[src/rtl/riscv_pkg.sv]
// Shared RISC-V constants for the ID/EX stage: ALU selects, aluOp encodings,
// forward-select enum and the ALU control decode used at the decode slot.
package riscv_pkg;

    localparam logic [1:0] ALU_ADD = 2'b00;
    localparam logic [1:0] ALU_SUB = 2'b01;
    localparam logic [1:0] ALU_AND = 2'b10;
    localparam logic [1:0] ALU_OR  = 2'b11;

    localparam logic [1:0] ALUOP_ADD   = 2'b00;
    localparam logic [1:0] ALUOP_SUB   = 2'b01;
    localparam logic [1:0] ALUOP_FUNCT = 2'b10;
    localparam logic [1:0] ALUOP_RSVD  = 2'b11;

    localparam logic [2:0] F3_ADDSUB = 3'b000;
    localparam logic [2:0] F3_AND    = 3'b111;
    localparam logic [2:0] F3_OR     = 3'b110;

    typedef enum logic [1:0] {
        FWD_REG   = 2'b00,
        FWD_EXMEM = 2'b01,
        FWD_MEMWB = 2'b10
    } fwd_sel_e;

    typedef struct packed {
        logic [1:0] sel;
        logic       illegal;
    } alu_dec_t;

    function automatic alu_dec_t decode_alu(
        input logic [1:0] alu_op,
        input logic [2:0] funct3,
        input logic       funct7b5,
        input logic       alu_src
    );
        alu_dec_t d;
        d.sel     = ALU_ADD;
        d.illegal = 1'b0;
        case (alu_op)
            ALUOP_ADD: d.sel = ALU_ADD;
            ALUOP_SUB: d.sel = ALU_SUB;
            ALUOP_FUNCT: begin
                case (funct3)
                    // Only register-register forms may subtract; addi with bit 30 set is still add.
                    F3_ADDSUB: d.sel = (funct7b5 && !alu_src) ? ALU_SUB : ALU_ADD;
                    F3_AND:    d.sel = ALU_AND;
                    F3_OR:     d.sel = ALU_OR;
                    default:   d.illegal = 1'b1;
                endcase
            end
            default: d.illegal = 1'b1;
        endcase
        return d;
    endfunction

endpackage

[src/rtl/forward_unit.sv]
// Operand bypass for one source register: EX/MEM result beats MEM/WB result,
// which beats the registered register-file data; x0 is never bypassed.
module forward_unit
    import riscv_pkg::*;
#(
    parameter int XLEN = 32
) (
    input  logic [4:0]      src_addr,
    input  logic [XLEN-1:0] reg_data,
    input  logic [4:0]      ex_mem_rd,
    input  logic            ex_mem_reg_write,
    input  logic [XLEN-1:0] ex_mem_result,
    input  logic [4:0]      mem_wb_rd,
    input  logic            mem_wb_reg_write,
    input  logic [XLEN-1:0] mem_wb_result,
    output logic [XLEN-1:0] fwd_data
);

    fwd_sel_e sel;

    always_comb begin
        // NOTE: every always_comb output gets a default first so no path can infer a latch.
        sel = FWD_REG;
        if (ex_mem_reg_write && (ex_mem_rd != 5'd0) && (ex_mem_rd == src_addr))
            sel = FWD_EXMEM;
        else if (mem_wb_reg_write && (mem_wb_rd != 5'd0) && (mem_wb_rd == src_addr))
            sel = FWD_MEMWB;
    end

    always_comb begin
        fwd_data = reg_data;
        case (sel)
            FWD_EXMEM: fwd_data = ex_mem_result;
            FWD_MEMWB: fwd_data = mem_wb_result;
            default:   fwd_data = reg_data;
        endcase
    end

endmodule

[src/rtl/id_ex_stage.sv]
// ID/EX pipeline register with ALU control decode and operand selection.
// Define FORWARDING_EN to bypass EX/MEM and MEM/WB results into the operands.
module id_ex_stage
    import riscv_pkg::*;
#(
    parameter int XLEN = 32
) (
    input  logic            clk,
    input  logic            rst,
    input  logic            inValid,
    input  logic            stall,
    input  logic            flush,
    input  logic [XLEN-1:0] rs1Data,
    input  logic [XLEN-1:0] rs2Data,
    input  logic [XLEN-1:0] imm,
    input  logic [4:0]      rs1Addr,
    input  logic [4:0]      rs2Addr,
    input  logic [4:0]      rdAddr,
    input  logic [2:0]      funct3,
    input  logic            funct7b5,
    input  logic [1:0]      aluOp,
    input  logic            aluSrc,
    input  logic            regWrite,
    input  logic [4:0]      exMemRd,
    input  logic [4:0]      memWbRd,
    input  logic            exMemRegWrite,
    input  logic            memWbRegWrite,
    input  logic [XLEN-1:0] exMemResult,
    input  logic [XLEN-1:0] memWbResult,
    output logic [XLEN-1:0] aluA,
    output logic [XLEN-1:0] aluB,
    output logic [1:0]      aluSel,
    output logic [XLEN-1:0] exRs2Data,
    output logic [4:0]      exRd,
    output logic            exRegWrite,
    output logic            outValid,
    output logic            illegal
);

    alu_dec_t        dec;
    logic            valid_q;
    logic            reg_write_q;
    logic            illegal_q;
    logic [1:0]      alu_sel_q;
    logic            alu_src_q;
    logic [XLEN-1:0] rs1_data_q;
    logic [XLEN-1:0] rs2_data_q;
    logic [XLEN-1:0] imm_q;
    logic [4:0]      rs1_addr_q;
    logic [4:0]      rs2_addr_q;
    logic [4:0]      rd_q;
    logic [XLEN-1:0] rs1_fwd;
    logic [XLEN-1:0] rs2_fwd;

    always_comb dec = decode_alu(aluOp, funct3, funct7b5, aluSrc);

    // NOTE: state is written with non-blocking assignments so every register samples pre-edge values.
    always_ff @(posedge clk or posedge rst) begin
        if (rst) begin
            valid_q     <= 1'b0;
            reg_write_q <= 1'b0;
            illegal_q   <= 1'b0;
            alu_sel_q   <= ALU_ADD;
            alu_src_q   <= 1'b0;
            rs1_data_q  <= '0;
            rs2_data_q  <= '0;
            imm_q       <= '0;
            rs1_addr_q  <= '0;
            rs2_addr_q  <= '0;
            rd_q        <= '0;
        end else if (flush) begin
            // A killed slot only needs its side-effecting bits cleared.
            valid_q     <= 1'b0;
            reg_write_q <= 1'b0;
            illegal_q   <= 1'b0;
        end else if (!stall) begin
            valid_q     <= inValid;
            reg_write_q <= regWrite & inValid;
            illegal_q   <= dec.illegal & inValid;
            alu_sel_q   <= dec.sel;
            alu_src_q   <= aluSrc;
            rs1_data_q  <= rs1Data;
            rs2_data_q  <= rs2Data;
            imm_q       <= imm;
            rs1_addr_q  <= rs1Addr;
            rs2_addr_q  <= rs2Addr;
            rd_q        <= rdAddr;
        end
    end

`ifdef FORWARDING_EN
    forward_unit #(.XLEN(XLEN)) u_fwd_rs1 (
        .src_addr        (rs1_addr_q),
        .reg_data        (rs1_data_q),
        .ex_mem_rd       (exMemRd),
        .ex_mem_reg_write(exMemRegWrite),
        .ex_mem_result   (exMemResult),
        .mem_wb_rd       (memWbRd),
        .mem_wb_reg_write(memWbRegWrite),
        .mem_wb_result   (memWbResult),
        .fwd_data        (rs1_fwd)
    );

    forward_unit #(.XLEN(XLEN)) u_fwd_rs2 (
        .src_addr        (rs2_addr_q),
        .reg_data        (rs2_data_q),
        .ex_mem_rd       (exMemRd),
        .ex_mem_reg_write(exMemRegWrite),
        .ex_mem_result   (exMemResult),
        .mem_wb_rd       (memWbRd),
        .mem_wb_reg_write(memWbRegWrite),
        .mem_wb_result   (memWbResult),
        .fwd_data        (rs2_fwd)
    );
`else
    assign rs1_fwd = rs1_data_q;
    assign rs2_fwd = rs2_data_q;

    // Bypass ports stay on the boundary so both builds share one interface.
    logic unused_fwd;
    assign unused_fwd = ^{exMemRd, memWbRd, exMemRegWrite, memWbRegWrite,
                          exMemResult, memWbResult, rs1_addr_q, rs2_addr_q};
`endif

    assign aluA       = rs1_fwd;
    assign aluB       = alu_src_q ? imm_q : rs2_fwd;
    assign exRs2Data  = rs2_fwd;
    assign aluSel     = alu_sel_q;
    assign exRd       = rd_q;
    assign exRegWrite = reg_write_q;
    assign outValid   = valid_q;
    assign illegal    = illegal_q;

endmodule

[config.mk]
export PLATFORM = ihp-sg13g2
export DESIGN_NAME = id_ex_stage
export DESIGN_NICKNAME = d
export VERILOG_FILES = /design/src/rtl/riscv_pkg.sv /design/src/rtl/forward_unit.sv /design/src/rtl/id_ex_stage.sv
export SDC_FILE = /design/constraint.sdc
export NUM_CORES = 1
export LEC_CHECK = 0
export BUFFER_PORTS_ARGS = -buffer_cell sg13g2_buf_2
export CORE_MARGIN = 20
export CORE_UTILIZATION = 40
export CTS_CLUSTER_DIAMETER = 120
export CTS_CLUSTER_SIZE = 4
export DETAILED_ROUTE_END_ITERATION = 12
export PLACE_DENSITY_LB_ADDON = 0.2
export SLEW_MARGIN = 20
export SYNTH_ARGS = -nofsm -noshare
export SYNTH_HDL_FRONTEND = slang
export SYNTH_SLANG_ARGS = --single-unit
export TNS_END_PERCENT = 50
[constraint.sdc]
create_clock -name clk -period 4.8 [get_ports clk]
set_clock_uncertainty 0.2 [all_clocks]
set_input_delay 0.24 -clock clk [delete_from_list [all_inputs] [get_ports clk]]
set_output_delay 0.24 -clock clk [all_outputs]
set_load 0.01 [all_outputs]
==> results.toml, run 1 <==
[global_routing]
grt_pass1_vias = 3962
grt_pass1_wl_mm = 30.36
grt_max_degree = 17
antenna_found_initial = 0
grt-ovfl-total = 0
track_usage = 0.08174

[finish]
layout_commonest_cell = "buf_2"
nets = 848
regArea_um2 = 5242
antenna_cells = 0
fin_area_um2 = 12700
fill_cells = 924
multi_input_area_um2 = 2629
final_cell_mix = "buf_2 (219), mux2_1 (130), dlygate4sd3_1 (108)"
area_growth_pct = 52.18
final_layout_size_suffix_gt1_frac = 0.3717

[min_path]
hp-class = "in -> reg"

[timing]
relSlewSlack = 0.9018
min_period_ns = 2.229
max_freq_ghz = 0.4487
post-route-period-util = 0.4644
drv_slew = 0
finalSetupViolCount = 0
tns_ns = 0
hold_viol = 0
drv_fanout = 1
rsz0062_at_grt = "no"
tightest_slew_ns = 0.2461

[setup_path]
critical-path-max-stage-delay_ns = 0.25
required_ns = 4.36
reg2reg_from = "exRegWrite$_DFFE_PP0P_"
startpoint_type = "register"
cp_cell_sequence = "buf_1 > buf_1 > buf_1 > buf_1 > mux2_1 > buf_2"
critPathCapture = "aluB[4]"
end_kind = "output port"
cp_data_arrival_time_ns = 1.79
rrSetupSlack_ns = 3.79
ff2ff_path_depth = 3
crit_start = "alu_src_q$_DFFE_PP0P_"
path_common_cell = "buf_1"
r2r-end = "exRegWrite$_DFFE_PP0P_"
cp_slowest_cell = "dfrbpq_1"
critPathKind = "reg -> out"
cp_max_fo = 7

[route]
vias = 3462
drt-metal2-wl_mm = 11.18
drc = 0
top_layer_used = "Metal5"
wl_mm = 20.62
antenna_left = 0
metal4_length_um = 68
drtIter0Drc = 123
route.metal3.wl_mm = 9.360
first_pass_iters = 4
wl_per_cell_um = 31.67
vias_per_cell = 5.318

[synth]
syn-cell-area_um2 = 8343
synth.net_count = 480
synthCells = 280
ys_seq_area_frac = 0.6283
synth.distinct_cells = 19
yosysWarnings = 1
ys_seq_elements = 107
synth.avg_cell_area_um2 = 29.80

[floorplan]
core-area_um2 = 20140
die_w_um = 184.4
tap_cells = 0
die_area_um2 = 34010
die_h_um = 184.4
rows = 37
ioPinCount = 306
initial_core_util = 0.4142

[placement]
hpwl_mm = 15.29
gp_congestion = 0.5888
io_buffers = 219
placed_area_um2 = 10160

[job]
maxCapViolations = 0

[clocking]
cts_setup_buffers = 0
cts_buffer_depth = 2
clk_pin_slew_worst_paths_ns = 0.03
cts-buffers-inserted = 17
ctsResizeCount = 0
hold_buffers = 108
htree_levels = 4
cts_root_buf = "buf_8"
clock_latency_ns = 0.30
cts_sinks = 107
cts_tree = "done"

[power_and_ir_drop]
total_power_mw = 2.556
switching_power_mw = 0.4578
swShare = 0.1791
pwr-share-comb = 0.161
power.density_nw_per_um2 = 201.4
vdd_drop_max_mv = 3.330
p_seq_frac = 0.544
p_leak_nw = 596.1
internal-power_mw = 2.098
p_clk_frac = 0.295

[status]
status = "finished with violations"
violations = "fanout limit"
==> layer usage <==
metal / global-route usage / vias up
Metal5: 0 / -
Metal3: 0.1290 / 16
Metal2: 0.2069 / 1617
Metal1: - / 1827
Metal4: 0 / 2
==> state kept, by name, summed over array words and instances (netlist names) <==
name,flops
aluA,32
aluSel,2
alu_src_q,1
exRd,5
exRegWrite,1
exRs2Data,32
illegal,1
imm_q,32
outValid,1
==> worst max-delay path: cells and delay by family (launching register included) <==
kind | cells | cell delay [ns]
buffers and inverters | 5 | 1.04
multiplexers | 1 | 0.21
flip-flops | 1 | 0.25
==> cell usage after synthesis, drive strengths merged <==
master	number	share of area
mux2	135	0.29
dfrbpq	107	0.63
buf	16	0.054
nor2	5	0.0048
inv	4	0.0026
a21oi	3	0.0033
nand2	2	0.0017
a21o	1	0.0015
a221oi	1	0.0017
a22oi	1	0.0013
nand2b	1	0.0011
nand3	1	0.0011
nor2b	1	0.0011
nor4	1	0.0013
or3	1	0.0015
==> kinds of logic (layout without fill, tap and decap cells) <==
kind of cell	after synthesis	in the layout	synth area share
multiplexers	135	135	0.2947
AND/OR/NAND/NOR	12	12	0.01261
AO/OA/AOI/OAI	6	6	0.007825
flip-flops	107	107	0.6283
buffers and inverters	20	391	0.05655
==> cell type report <==
cell class                      instances  share of cell area
Clock inverter                          5            0.002144
Timing Repair Buffer                  365              0.3171
Multi-Input combinational cell        153              0.2071
Clock buffer                           17             0.05903
Inverter                                4            0.001715
Sequential cell                       107              0.4129
==> worst min-delay path by stage <==
| stage | startpoint | to | slack [ns] | cells past startpoint |
|---|---|---|---|---|
| 6_report | aluOp[0] | aluSel[0]$_DFFE_PP0P_ | 0.01 | 3 |
| 5_1_grt | aluOp[0] | aluSel[0]$_DFFE_PP0P_ | 0.04 | 3 |
| 4_1_cts | aluOp[0] | aluSel[0]$_DFFE_PP0P_ | 0.004 | 3 |
| 3_5_place_dp | illegal$_DFFE_PP0P_ | illegal$_DFFE_PP0P_ | 0.09 | 2 |
| 3_3_place_gp | illegal$_DFFE_PP0P_ | illegal$_DFFE_PP0P_ | 0.09 | 2 |
| 2_1_floorplan | flush | illegal$_DFFE_PP0P_ | 0.09 | 1 |
==> power by group through the flow <==
stage / logic [mW] / clock network, mW / registers, mW
6_report: 0.410 / 0.754 / 1.39
5_1_grt: 0.442 / 0.799 / 1.40
4_1_cts: 0.413 / 0.769 / 1.39
3_5_place_dp: 0.357 / 0 / 1.40
3_3_place_gp: 0.355 / 0 / 1.40
2_1_floorplan: 0.179 / 0 / 1.41
==> metrics by stage <==
step,hold slack [ns],instances,utilization,worst slack (ns)
5_1_grt,0.04171,651,0.6304,2.376
6_report,0.01109,651,0.6304,2.571
3_5_place_dp,0.09312,521,0.5042,2.653
2_1_floorplan,0.09272,280,-,2.314
3_3_place_gp,0.08941,521,0.5042,2.676
4_1_cts,0.003808,651,0.6304,2.495
Power figures use the tool's default switching activity.
==> inputs of run 2 (changes only) <==
clock period = 2.1 ns   (was 4.8 ns; I/O delays follow)
==> results.toml, run 2 (same netlist as run 1, synthesis figures left out) <==
[status]
status = "finished with violations"
violations = "fanout limit"

[setup_path]
path_common_cell = "dlygate4sd3_1"
cp_cell_sequence = "dlygate4sd3_1 > buf_2 > nand2_1 > dlygate4sd3_1 > nor2_1 > a221oi_1 > dlygate4sd3_1 > a21oi_1"
end_kind = "register"
cp_data_arrival_time_ns = 1.60
path_delay_family = "buffers and inverters"
startpoint_type = "input port"
cp_max_fo = 2
critPathKind = "in -> reg"
cp_slowest_cell = "dlygate4sd3_1"
required_ns = 2.07
critical-path-max-stage-delay_ns = 0.39
path_buf_inv = 4

[clocking]
cts-buffers-inserted = 17
cts_setup_buffers = 0
cts_buffer_depth = 2
clk_pin_slew_worst_paths_ns = 0.03
clock_latency_ns = 0.29
cts_sinks = 107
ctsResizeCount = 0
htree_levels = 4
cts_root_buf = "buf_8"
cts_tree = "done"

[route]
vias_per_cell = 5.272
vias = 3469
antenna_left = 0
wl_mm = 20.81
drc = 0
wl_per_cell_um = 31.62
first_pass_iters = 4
drtIter0Drc = 130

[floorplan]
core-area_um2 = 20140
tap_cells = 0
initial_core_util = 0.4142
die_w_um = 184.4
ioPinCount = 306
die_h_um = 184.4
die_area_um2 = 34010
rows = 37

[finish]
layoutNonFillerInstCount = 658
final_layout_size_suffix_gt1_frac = 0.3739
multi_input_area_um2 = 2629
final_cell_mix = "buf_2 (220), mux2_1 (130), dlygate4sd3_1 (114)"
nets = 855
layout_commonest_cell = "buf_2"
fin_area_um2 = 12830
fill_cells = 872
area_growth_pct = 53.76
regArea_um2 = 5242
antenna_cells = 0

[placement]
io_buffers = 219
placedCellCount = 522
hpwl_mm = 15.28
placed_area_um2 = 10190
gp_congestion = 0.5701

[timing]
drv_fanout = 1
max_freq_ghz = 0.6124
post-route-period-util = 0.7776
finalSetupViolCount = 0
drv_slew = 0
tightest_slew_ns = 0.2648
whs_ns = 0.1106
min_period_ns = 1.633
tns_ns = 0
hold_viol = 0
rsz0062_at_grt = "no"
relSlewSlack = 0.8944

[power_and_ir_drop]
power.density_nw_per_um2 = 456.3
p_seq_frac = 0.543
switching_power_mw = 1.049
pwr-share-comb = 0.162
p_clk_frac = 0.294
swShare = 0.1792
vdd_drop_max_mv = 6.465
p_leak_nw = 600.4
internal-power_mw = 4.804

[global_routing]
grt-ovfl-total = 0
antenna_found_initial = 0
grt_pass1_wl_mm = 30.48
grt_pass1_vias = 3991
track_usage = 0.08119
grt_max_degree = 17

[job]
maxCapViolations = 0

[min_path]
hp-class = "reg -> reg"
[run 2: changes by cell type in the layout (fill, tap and decap cells not counted), sizes merged]
cell,delta
buf,+1
dlygate4sd3,+6
[run 2: repair_timing]
action | CTS | global route
hold buffers | 111 | 3
endpoints found under the setup margin | 0 | 0
hold endpoints to repair | 111 | 1
[run 2: final cells by class]
class,count,area share
Clock buffer,17,0.05842
Clock inverter,5,0.002122
Inverter,4,0.001839
Multi-Input combinational cell,153,0.2050
Sequential cell,107,0.4086
Timing Repair Buffer,372,0.3240
[run 2: worst reg2reg max path: stages, from the launching register on]
cell      delay [ns]
dfrbpq_1        0.29
buf_1           0.29
mux2_1          0.16
[run 2: final timing paths]
kind	end	startpoint	cells past startpoint	slack, ns
max in group asynchronous	imm_q[29]$_DFFE_PP0P_	rst	5	0.88
worst min-delay path	aluSel[0]$_DFFE_PP0P_	aluSel[0]$_DFFE_PP0P_	2	0.11
worst max register to register	alu_src_q$_DFFE_PP0P_	alu_src_q$_DFFE_PP0P_	2	1.04
worst max-delay path	aluSel[0]$_DFFE_PP0P_	funct3[2]	8	0.47
min in group asynchronous	aluA[13]$_DFFE_PP0P_	rst	3	0.25
worst min register to register	aluSel[0]$_DFFE_PP0P_	aluSel[0]$_DFFE_PP0P_	2	0.11
[run 2: stage by stage]
step / utilization / setup slack [ns] / total power, mW
floorplan: - / 0.6504 / 3.622
global route: 0.6369 / 0.4189 / 6.048
detailed placement: 0.5059 / 0.7329 / 4.018
finish: 0.6369 / 0.4670 / 5.853
global placement: 0.5059 / 0.7620 / 4.008
CTS: 0.6345 / 0.5352 / 5.891
[run 2: power by group through the flow]
stage	registers, mW	logic [mW]	clock network (mW)
after floorplan	3.21	0.409	0
after global placement	3.19	0.817	0
after detailed placement	3.20	0.818	0
after CTS	3.18	0.952	1.76
after global routing	3.21	1.02	1.82
final	3.18	0.950	1.72
[run 2: metal layers]
| layer | part of all wire | vias up | wire length [µm] | track usage |
|---|---|---|---|---|
| Metal3 | 0.46 | 24 | 9657 | 0.1324 |
| Metal2 | 0.53 | 1608 | 10990 | 0.2000 |
| Metal5 | 0 | - | 0 | 0 |
| Metal4 | 0.0079 | 0 | 165 | 0 |
| Metal1 | - | 1837 | - | - |
